===== src/rtl/fifo_byte_drain.sv =====
// Pops words from the word FIFO and streams them out as bytes over valid/ready.
// Back-to-back words chain without a bubble; flush drops the word in progress.
module fifo_byte_drain #(
    parameter int data_width = 32,   // multiple of 8, at least 8
    parameter bit msb_first  = 1'b1
) (
    input  logic                  clk,
    input  logic                  rst_n,
    input  logic [data_width-1:0] fifo_data,
    input  logic                  fifo_empty,
    output logic                  fifo_next,
    input  logic                  flush,
    output logic [7:0]            byte_out,
    output logic                  byte_valid,
    input  logic                  byte_ready,
    output logic                  busy,
    output logic [15:0]           words_sent
);

    localparam int NB = data_width / 8;
    localparam int IW = $clog2(NB + 1);

    typedef enum logic {IDLE, SEND} state_t;

    state_t                state;
    logic [data_width-1:0] shift;
    logic [data_width-1:0] shift_adv;
    logic [IW-1:0]         idx;
    logic                  hs;
    logic                  last;
    logic                  load;

    function automatic logic [7:0] head_byte(input logic [data_width-1:0] w);
        return msb_first ? w[data_width-1 -: 8] : w[7:0];
    endfunction

    assign hs        = byte_valid && byte_ready;
    assign last      = (idx == IW'(NB - 1));
    // In SEND a new word is only taken as the last byte leaves, so the
    // pop strobe never depends on the data itself.
    assign load      = !fifo_empty && !flush && (state == IDLE || (hs && last));
    assign fifo_next = rst_n && load;
    assign shift_adv = msb_first ? (shift << 8) : (shift >> 8);
    assign busy      = (state == SEND);

    always_ff @(posedge clk or negedge rst_n) begin
        if (!rst_n) begin
            state      <= IDLE;
            shift      <= '0;
            idx        <= '0;
            byte_out   <= 8'h00;
            byte_valid <= 1'b0;
            words_sent <= 16'h0000;
        end else if (flush) begin
            state      <= IDLE;
            byte_valid <= 1'b0;
            idx        <= '0;
        end else if (load) begin
            shift      <= fifo_data;
            idx        <= '0;
            state      <= SEND;
            byte_valid <= 1'b1;
            byte_out   <= head_byte(fifo_data);
            if (state == SEND)
                words_sent <= words_sent + 16'd1;
        end else if (state == SEND && hs) begin
            if (last) begin
                words_sent <= words_sent + 16'd1;
                state      <= IDLE;
                byte_valid <= 1'b0;
            end else begin
                idx      <= idx + IW'(1);
                shift    <= shift_adv;
                byte_out <= head_byte(shift_adv);
            end
        end
    end

endmodule


===== config.mk =====
export PLATFORM = asap7
export DESIGN_NAME = fifo_byte_drain
export DESIGN_NICKNAME = d
export VERILOG_FILES = /design/src/rtl/fifo_byte_drain.sv
export SDC_FILE = /design/constraint.sdc
export NUM_CORES = 1
export LEC_CHECK = 0
export ABC_AREA = 1
export BUFFER_PORTS_ARGS = -buffer_cell BUFx4_ASAP7_75t_R
export CAP_MARGIN = 20
export CELL_PAD_IN_SITES_DETAIL_PLACEMENT = 0
export CELL_PAD_IN_SITES_GLOBAL_PLACEMENT = 1
export CORE_UTILIZATION = 41
export CORNER = WC
export DETAILED_ROUTE_END_ITERATION = 12
export PLACE_DENSITY = 0.8
export SYNTH_ARGS = -nofsm -noshare
export SYNTH_HDL_FRONTEND = slang
export SYNTH_SLANG_ARGS = --single-unit

===== constraint.sdc =====
# times in ps, capacitances in fF
create_clock -name clk -period 430 [get_ports clk]
set_input_delay 86 -clock clk [delete_from_list [all_inputs] [get_ports clk]]
set_output_delay 86 -clock clk [all_outputs]
set_load 2 [all_outputs]

==> results of run 1 <==
## logic make-up (layout without fill, tap and decap cells)
logic type,count (synthesis),count (layout),synth area share (%)
AOI/OAI and AO/OA,91,91,25.16
buffers and inverters,87,159,10.70
and+or+nand+nor,57,57,13.13
DFF,52,52,45.05
xor gates and xnor gates,16,16,5.865
other,1,52,0.09997
## state kept, by name, indices dropped and copies added (netlist names)
register and flops:
idx 3, shift 24, busy 1, byte_out 8, words_sent 16
## stage by stage
stage / instance area [sq um] / power (mW) / hold slack [ps] / utilization (%) / cells
final: 55.33 / 0.2223 / 20.66 / 53.98 / 501
after global routing: 55.33 / 0.2318 / 11.19 / 53.98 / 501
after CTS: 55.02 / 0.2238 / 3.670 / 53.68 / 499
after detailed placement: 54.15 / 0.1785 / 82.69 / 52.83 / 488
after global placement: 54.15 / 0.1777 / 82.36 / 52.83 / 488
after floorplan: 45.99 / 0.1569 / 57.75 / - / 355
## worst min-delay path: stages
cell     delay (ps)
BUFx4            33
INVx1            14
OAI22x1          13
## what timing repair did
item / in CTS / in global routing
hold endpoints to repair: 0 / 1
setup endpoints to repair: 24 / 24
hold buffers: 0 / 2
gates resized for setup: 3 / 5
setup buffers: 4 / 0
pin swaps: 2 / 0
## cells in the final DEF (no fill, tap or decap), drive strengths merged
cell type,n
NOR2,29
TIEHI,52
OAI21,47
OA21,2
OR2,1
XNOR2,1
AOI21,10
AOI22,15
OAI22,8
INV,77
NOR3,1
BUF,82
AND3,5
XOR2,15
DFFASRHQN,52
AO21,9
NAND2,9
AND2,2
OR3,4
NAND3,6
## metal layers
layer | vias to the layer above | GRT usage, % | part of all wire [%]
M1 | 1145 | - | -
M2 | 1579 | 14.06 | 38
M3 | 124 | 12.92 | 47
M4 | 44 | 2.513 | 8.6
M5 | 0 | 2.980 | 6.0
M6 | 0 | 0 | 0
M7 | - | 0 | 0
## power breakdown
group	total (mW)	leakage (nW)	internal, mW	switching, mW
sequential	0.112	113	0.101	0.0108
combinational	0.0645	464	0.0303	0.0337
clock	0.0461	6.84	0.0111	0.0350
## final timing paths
path                                 end  slack [ps]  depth (start not counted)
min in group asynchronous       shift[0]          43                          2
max in group asynchronous  words_sent[4]         333                          2
min reg2reg                    shift[17]          79                          1
min                             shift[0]          21                          3
max                            fifo_next        -0.9                          4
max reg2reg                    shift[10]          17                          8
## area by class of cell
cell class	count	share of cell area, %
timing repair buffer	77	14.31
clock inverter	2	0.2635
tie	52	4.111
inverter	75	6.219
multi-input combinational	164	34.91
clock buffer	5	0.6588
tap	74	3.900
sequential	52	35.63
==> reports/metrics.cfg, run 1 <==
[detailed_routing]
postRouteAntennaNets=0
dr_wl_m3_microns=362
vias=2892
first_iter_violations=75
m4_length_microns=66
wl_m2_microns=292
firstDrtPassIters=3
wl_per_cell_microns=1.533
drc=0
via_per_inst=5.772
drt_wl_total_microns=768

[grt]
grt_start_max_net_pins=53
grt_pass1_vias=2920
grt_pass1_wl_microns=1291
grt_overflow_total=0
grt_use_total_pct=6.584

[synthesis]
ys.flop_type=DFFASRHQNx1
ys_seq_area_share_pct=45.05
synth.area.top_cells=DFFASRHQNx1 (45%), OAI21x1 (13%), INVx1 (7.0%)
synthCells=304
synthArstFlopShare_pct=100.0
yosysWarnings=1
yosys.cell_types.count=29
netlist.area_leader.share_pct=45.05
synth_most_common_cell=INVx1
synth_area_sq_um=43.76
synth_common_cells=INVx1 (70), DFFASRHQNx1 (52), OAI21x1 (47)
syn_avg_cell_area_sq_um=0.1439
yosysTopAreaCell=DFFASRHQNx1
synth_seq_cells=52

[power]
max-vdd-ir-drop_v=0.001803
p_leak_nw=583.2
p_per_area_mw_per_mm2=4018

[floorplan]
ios=64
rows=37
start_util_pct=42.69
coreArea_sq_um=102.5
die_w_microns=12.33
die_h_microns=12.33
dieArea_sq_um=152.0

[clocking]
cts-root-buf=BUFx2
cts_inserted_buffers=5
htree_levels=2
clk_path_buf_depth=2
clkLatencyLatePin_ps=87
path_clk_slew_ps=72
cts_tree=done
cts.sinks=52

[sta]
final_hold_viol_count=0
setup_slack_ps=-0.8677
slew_violations=0
fin_crit_sh_pct=100.2
fmax_mhz=2321
fin_tns_setup_ps=-0.8677
slew_headroom_pct=52.68
rsz0062_at_grt=true
setup_violations=1
worst_slew_pin_slew_ps=151.4
period_needed_ps=430.9
finalClockSkew_ps=10.09

[worst_setup_path]
crit_type=reg -> out
crit_family=flip-flops
cp_slowest_stage_delay_ps=123
startpoint=idx[0]
start_kind=register
reg2reg_from=idx[0]
cp_data_required_time_ps=344
slowest_stage=DFFASRHQNx1
endpoint_kind=output pin
worstPathCellList=NOR3x2 > AO21x2 > AND3x1 > BUFx6f
cp.arrival_ps=345
path_max_fanout=2
critPathBufInv=1

[worst_hold_path]
holdCritStartpoint=fifo_data[0]
hold_path.class=in -> reg

[final_layout]
multi_input_area_sq_um=19.32
diodes=0
synthToLayoutAreaGrowth_pct=26.46
nets=464
n_fill_cell=559
seqCellArea_sq_um=19.71
drive_above_1_share_pct=26.93

[run_status]
status=finished with violations
violations=setup timing

[placement]
io_buffers=63
post-place-ws_ps=-4.382
place.gp.congestion=0.5145
hpwl_microns=571.2

[run]
cap_violations=0

(Power assumes the default switching activity.)
==> inputs of run 2 (changes only) <==
- SKIP_LAST_GASP: default -> 1
==> reports/metrics.cfg, run 2 (synthesis gave the netlist of run 1 again) <==
[power]
p_leak_nw=581.3  ; was 583.2 nW
seqPwrFrac_pct=50.3  ; about the same
p_per_area_mw_per_mm2=4020  ; was 4018 mW/mm^2
switchingPower_uw=79.52  ; about the same
max-vdd-ir-drop_v=0.001803  ; about the same
pwr-share-comb_pct=29.0  ; about the same
p_sw_share_pct=35.77  ; about the same
power_uw=222.3  ; about the same
p_clk_share_pct=20.7  ; about the same
p_int_uw=142.2  ; about the same

[clocking]
htree_levels=2  ; unchanged
cts-root-buf=BUFx2  ; unchanged
clk_path_buf_depth=2  ; unchanged
cts_tree=done  ; unchanged
path_clk_slew_ps=72  ; about the same
cts.sinks=52  ; unchanged
clkLatencyLatePin_ps=87  ; about the same
cts_inserted_buffers=5  ; unchanged

[grt]
grt_overflow_total=0  ; unchanged
grt_use_total_pct=6.584  ; unchanged
grt_pass1_vias=2920  ; unchanged
grt_pass1_wl_microns=1291  ; unchanged
grt_start_max_net_pins=53  ; unchanged

[floorplan]
coreArea_sq_um=102.5  ; unchanged
die_w_microns=12.33  ; unchanged
die_h_microns=12.33  ; unchanged
dieArea_sq_um=152.0  ; unchanged
start_util_pct=42.69  ; unchanged
rows=37  ; unchanged
ios=64  ; unchanged

[final_layout]
max_flop_register=shift  ; unchanged
diodes=0  ; unchanged
final_cell_mix=INVx1 (69), BUFx4 (62), DFFASRHQNx1 (52), TIEHIx1 (52), OAI21x1 (47)  ; unchanged
reg.largest.list=shift (24), words_sent (16), byte_out (8)  ; unchanged
largest_register_ffs=24  ; unchanged
stdcell_count=501  ; unchanged
nets=464  ; unchanged
drive_above_1_share_pct=26.93  ; unchanged
layout_commonest_cell=INVx1  ; unchanged
fin_area_sq_um=55.30  ; was 55.33 sq um
n_fill_cell=560  ; was 559
fin_util_pct=53.95  ; was 53.98%
synthToLayoutAreaGrowth_pct=26.39  ; was 26.46%

[detailed_routing]
via_per_inst=5.772  ; unchanged
wl_per_cell_microns=1.533  ; unchanged
drc=0  ; unchanged
drt_wl_total_microns=768  ; unchanged
postRouteAntennaNets=0  ; unchanged
first_iter_violations=75  ; unchanged
firstDrtPassIters=3  ; unchanged
vias=2892  ; unchanged

[placement]
io_buffers=63  ; unchanged
dp_cells=488  ; unchanged
placed_cell_area_sq_um=54.15  ; unchanged
post-place-ws_ps=-4.382  ; unchanged
place.gp.congestion=0.5145  ; unchanged
hpwl_microns=571.2  ; unchanged

[run]
cap_violations=0  ; unchanged

[worst_setup_path]
crit_type=reg -> out  ; unchanged
start_kind=register  ; unchanged
crit_family=flip-flops  ; unchanged
worstPathCellList=NOR3x2 > AO21x2 > AND3x1 > BUFx4f  ; was NOR3x2 > AO21x2 > AND3x1 > BUFx6f
cp_slowest_stage_delay_ps=123  ; about the same
critPathBufInv=1  ; unchanged
cp.arrival_ps=345  ; about the same
cp_data_required_time_ps=344  ; about the same
endpoint_kind=output pin  ; unchanged
slowest_stage=DFFASRHQNx1  ; unchanged
ff2ff_setup_slack_ps=17  ; about the same
path_max_fanout=2  ; unchanged

[sta]
fin_crit_sh_pct=100.2  ; about the same
fmax_mhz=2320  ; was 2321 MHz
finalClockSkew_ps=10.09  ; unchanged
setup_slack_ps=-1.018  ; was -0.8677 ps
setup_violations=1  ; unchanged
period_needed_ps=431.0  ; was 430.9 ps
rsz0062_at_grt=true  ; unchanged
worst_hold_slack_ps=20.66  ; unchanged
slew_headroom_pct=52.68  ; unchanged
fin_tns_setup_ps=-1.018  ; was -0.8677 ps
slew_violations=0  ; unchanged
final_hold_viol_count=0  ; unchanged
worst_slew_pin_slew_ps=151.4  ; unchanged

[worst_hold_path]
hold_path.class=in -> reg  ; unchanged

[run_status]
violations=setup timing  ; unchanged
status=finished with violations  ; unchanged

## run 2: changes by cell type in the layout (fill, tap and decap cells not counted)
cell	before	now
BUFx4f	0	1
BUFx6f	3	2
## run 2: layout make-up
| class | instances | area [sq um] | share of cell area (%) |
|---|---|---|---|
| timing repair buffer | 77 | 7.888 | 14.26 |
| inverter | 75 | 3.441 | 6.222 |
| tap | 74 | 2.158 | 3.902 |
| tie | 52 | 2.274 | 4.113 |
| clock inverter | 2 | 0.1458 | 0.2636 |
| clock buffer | 5 | 0.3645 | 0.6591 |
| multi-input combinational | 164 | 19.32 | 34.93 |
| sequential | 52 | 19.71 | 35.64 |
## run 2: metal layers
metal | vias to the layer above | global-route usage [%] | routed length, microns
M3 | 124 | 12.92 | 362
M2 | 1579 | 14.06 | 292
M6 | 0 | 0 | 0
M5 | 0 | 2.980 | 46
M1 | 1145 | - | -
M7 | - | 0 | 0
M4 | 44 | 2.513 | 66
## run 2: worst reg2reg max path, stage by stage (launching register included)
cell and delay (ps):
DFFASRHQNx1 123, NOR3x2 28, AO21x2 39, BUFx3 33
NAND2x2 26, INVx2 21, BUFx3 62, AOI22x1 37
OAI21x1 17
## run 2: path summary, 6_finish.rpt
kind                         startpoint             to  depth (start not counted)
min reg2reg                   shift[17]      shift[17]                          1
max reg2reg                      idx[0]      shift[10]                          8
max                              idx[0]      fifo_next                          4
min in group asynchronous         rst_n       shift[0]                          2
max in group asynchronous         rst_n  words_sent[4]                          2
min                        fifo_data[0]       shift[0]                          3
## run 2: timing repair
item	in CTS	in global routing
setup buffers	4	0
hold buffers	0	2
setup endpoints to repair	24	24
pin swaps	2	0
resized for setup	2	5
hold endpoints to repair	0	1
## run 2: power by group through the flow
stage	registers, mW	logic [mW]	clock network, mW
after global placement	0.114	0.0633	0
after floorplan	0.113	0.0438	0
after detailed placement	0.115	0.0639	0
after global routing	0.113	0.0685	0.0502
after CTS	0.112	0.0644	0.0474
final	0.112	0.0644	0.0461
==> inputs of run 3 (changes only) <==
- SKIP_CTS_REPAIR_TIMING: default -> 1
==> reports/metrics.cfg, run 3 (synthesis gave the netlist of run 1 again) <==
[grt]
m3_usage_pct=12.78  ; was 12.92%
grt_start_max_net_pins=53  ; unchanged
m2_usage_pct=14.06  ; unchanged
grt_util_m4_pct=2.513  ; unchanged
grt_use_total_pct=6.551  ; was 6.584%
grt_overflow_total=0  ; unchanged
grt_pass1_vias=2894  ; was 2920
busiest_layer=M2  ; unchanged
grt_pass1_wl_microns=1284  ; was 1291 microns

[placement]
placed_cell_area_sq_um=54.15  ; unchanged
dp_cells=488  ; unchanged
io_buffers=63  ; unchanged
place.gp.congestion=0.5145  ; unchanged
post-place-ws_ps=-4.382  ; unchanged
hpwl_microns=571.2  ; unchanged

[final_layout]
fin_area_sq_um=55.17  ; was 55.30 sq um
synthToLayoutAreaGrowth_pct=26.09  ; was 26.39%
max_flop_register=shift  ; unchanged
layout_commonest_cell=INVx1  ; unchanged
reg.largest.list=shift (24), words_sent (16), byte_out (8)  ; unchanged
largest_register_ffs=24  ; unchanged
final_cell_mix=INVx1 (69), BUFx4 (62), DFFASRHQNx1 (52), TIEHIx1 (52), OAI21x1 (47)  ; unchanged
drive_above_1_share_pct=26.93  ; unchanged
nets=464  ; unchanged
fin_util_pct=53.83  ; was 53.95%
stdcell_count=501  ; unchanged
diodes=0  ; unchanged

[clocking]
cts_inserted_buffers=5  ; unchanged
path_clk_slew_ps=73  ; was 72 ps
cts-root-buf=BUFx2  ; unchanged
cts.sinks=52  ; unchanged
clkLatencyLatePin_ps=89  ; was 87 ps
htree_levels=2  ; unchanged
clk_path_buf_depth=2  ; unchanged
cts_tree=done  ; unchanged

[run]
cap_violations=0  ; unchanged

[detailed_routing]
wl_per_cell_microns=1.531  ; was 1.533 microns
wl_m2_microns=293  ; was 292 microns
drt_wl_total_microns=767  ; was 768 microns
first_iter_violations=64  ; was 75
dr_wl_m3_microns=364  ; was 362 microns
via_per_inst=5.828  ; was 5.772
vias=2920  ; was 2892
drc=0  ; unchanged
m4_length_microns=63  ; was 66 microns
firstDrtPassIters=2  ; was 3
postRouteAntennaNets=0  ; unchanged

[worst_setup_path]
cp_data_required_time_ps=344  ; about the same
worstPathCellList=NOR3x2 > AO21x2 > AND3x1 > BUFx6f  ; was NOR3x2 > AO21x2 > AND3x1 > BUFx4f
slowest_stage=DFFASRHQNx1  ; unchanged
startpoint=idx[1]  ; was idx[0]
path_max_fanout=4  ; was 2
cp_slowest_stage_delay_ps=130  ; was 123 ps
reg2reg_from=idx[1]  ; was idx[0]
endpoint_kind=output pin  ; unchanged
cp.arrival_ps=371  ; was 345 ps
crit_type=reg -> out  ; unchanged
start_kind=register  ; unchanged
ff2ff_setup_slack_ps=2  ; was 17 ps

[floorplan]
ios=64  ; unchanged
start_util_pct=42.69  ; unchanged
rows=37  ; unchanged
die_w_microns=12.33  ; unchanged
dieArea_sq_um=152.0  ; unchanged
coreArea_sq_um=102.5  ; unchanged
die_h_microns=12.33  ; unchanged

[sta]
worst_hold_slack_ps=20.30  ; was 20.66 ps
period_needed_ps=456.5  ; was 431.0 ps
worst_slew_pin_slew_ps=151.7  ; was 151.4 ps
slew_violations=0  ; unchanged
fin_tns_setup_ps=-26.51  ; was -1.018 ps
slew_headroom_pct=52.60  ; was 52.68%
finalClockSkew_ps=9.664  ; was 10.09 ps
setup_slack_ps=-26.51  ; was -1.018 ps
fmax_mhz=2191  ; was 2320 MHz
fin_crit_sh_pct=106.2  ; was 100.2%
setup_violations=1  ; unchanged
rsz0062_at_grt=true  ; unchanged
final_hold_viol_count=0  ; unchanged

[run_status]
violations=setup timing  ; unchanged
status=finished with violations  ; unchanged

[power]
p_leak_nw=578.1  ; was 581.3 nW
pwr-share-comb_pct=28.8  ; was 29.0%
p_int_uw=141.9  ; was 142.2 uW
switchingPower_uw=79.60  ; was 79.52 uW
p_clk_share_pct=20.9  ; was 20.7%
max-vdd-ir-drop_v=0.001811  ; was 0.001803 V
p_per_area_mw_per_mm2=4026  ; was 4020 mW/mm^2
power_uw=222.1  ; was 222.3 uW
seqPwrFrac_pct=50.3  ; about the same
p_sw_share_pct=35.84  ; was 35.77%

[worst_hold_path]
hold_path.class=in -> reg  ; unchanged
holdCritStartpoint=fifo_data[3]  ; was fifo_data[0]

-- run 3: changes by cell type in the layout (fill, tap and decap cells not counted) --
cell     previous run  this run
BUFx12f             1         0
BUFx4f              1         0
INVx5               1         0
INVx3               2         3
BUFx6f              2         4
BUFx3               3         2
BUFx2              12        13
-- run 3: layer usage --
layer / up-vias / share of wire (%)
M7: - / 0
M6: 0 / 0
M5: 0 / 6.0
M4: 44 / 8.2
M3: 126 / 47
M2: 1605 / 38
M1: 1145 / -
-- run 3: area by class of cell --
type                    count  area, sq um
inverters                  75        3.412
tie cells                  52        2.274
well taps                  74        2.158
clock buffers               5       0.3645
clock inverters             2       0.1458
repair buffers             77        7.786
multi-input cells         164        19.32
flip-flops and latches     52        19.71
fillers                   557        47.33
-- run 3: path summary, 6_finish.rpt --
check,end,depth (start not counted)
max,fifo_next,4
min,shift[3],3
max reg2reg,words_sent[12],7
min reg2reg,shift[17],1
max in group asynchronous,words_sent[15],2
min in group asynchronous,shift[0],2
-- run 3: worst max-delay path, delay by kind of cell, from the launching register on --
family	cells	cell delay [ps]
buffers and inverters	1	28
DFF	1	130
and+or+nand+nor	2	77
AOI/OAI and AO/OA	1	49
-- run 3: power groups by stage --
stage / combinational [mW] / sequential [mW] / clock (mW)
after floorplan: 0.0438 / 0.113 / 0
after global placement: 0.0633 / 0.114 / 0
after detailed placement: 0.0639 / 0.115 / 0
after CTS: 0.0641 / 0.112 / 0.0474
after global routing: 0.0681 / 0.113 / 0.0502
final: 0.0640 / 0.112 / 0.0463
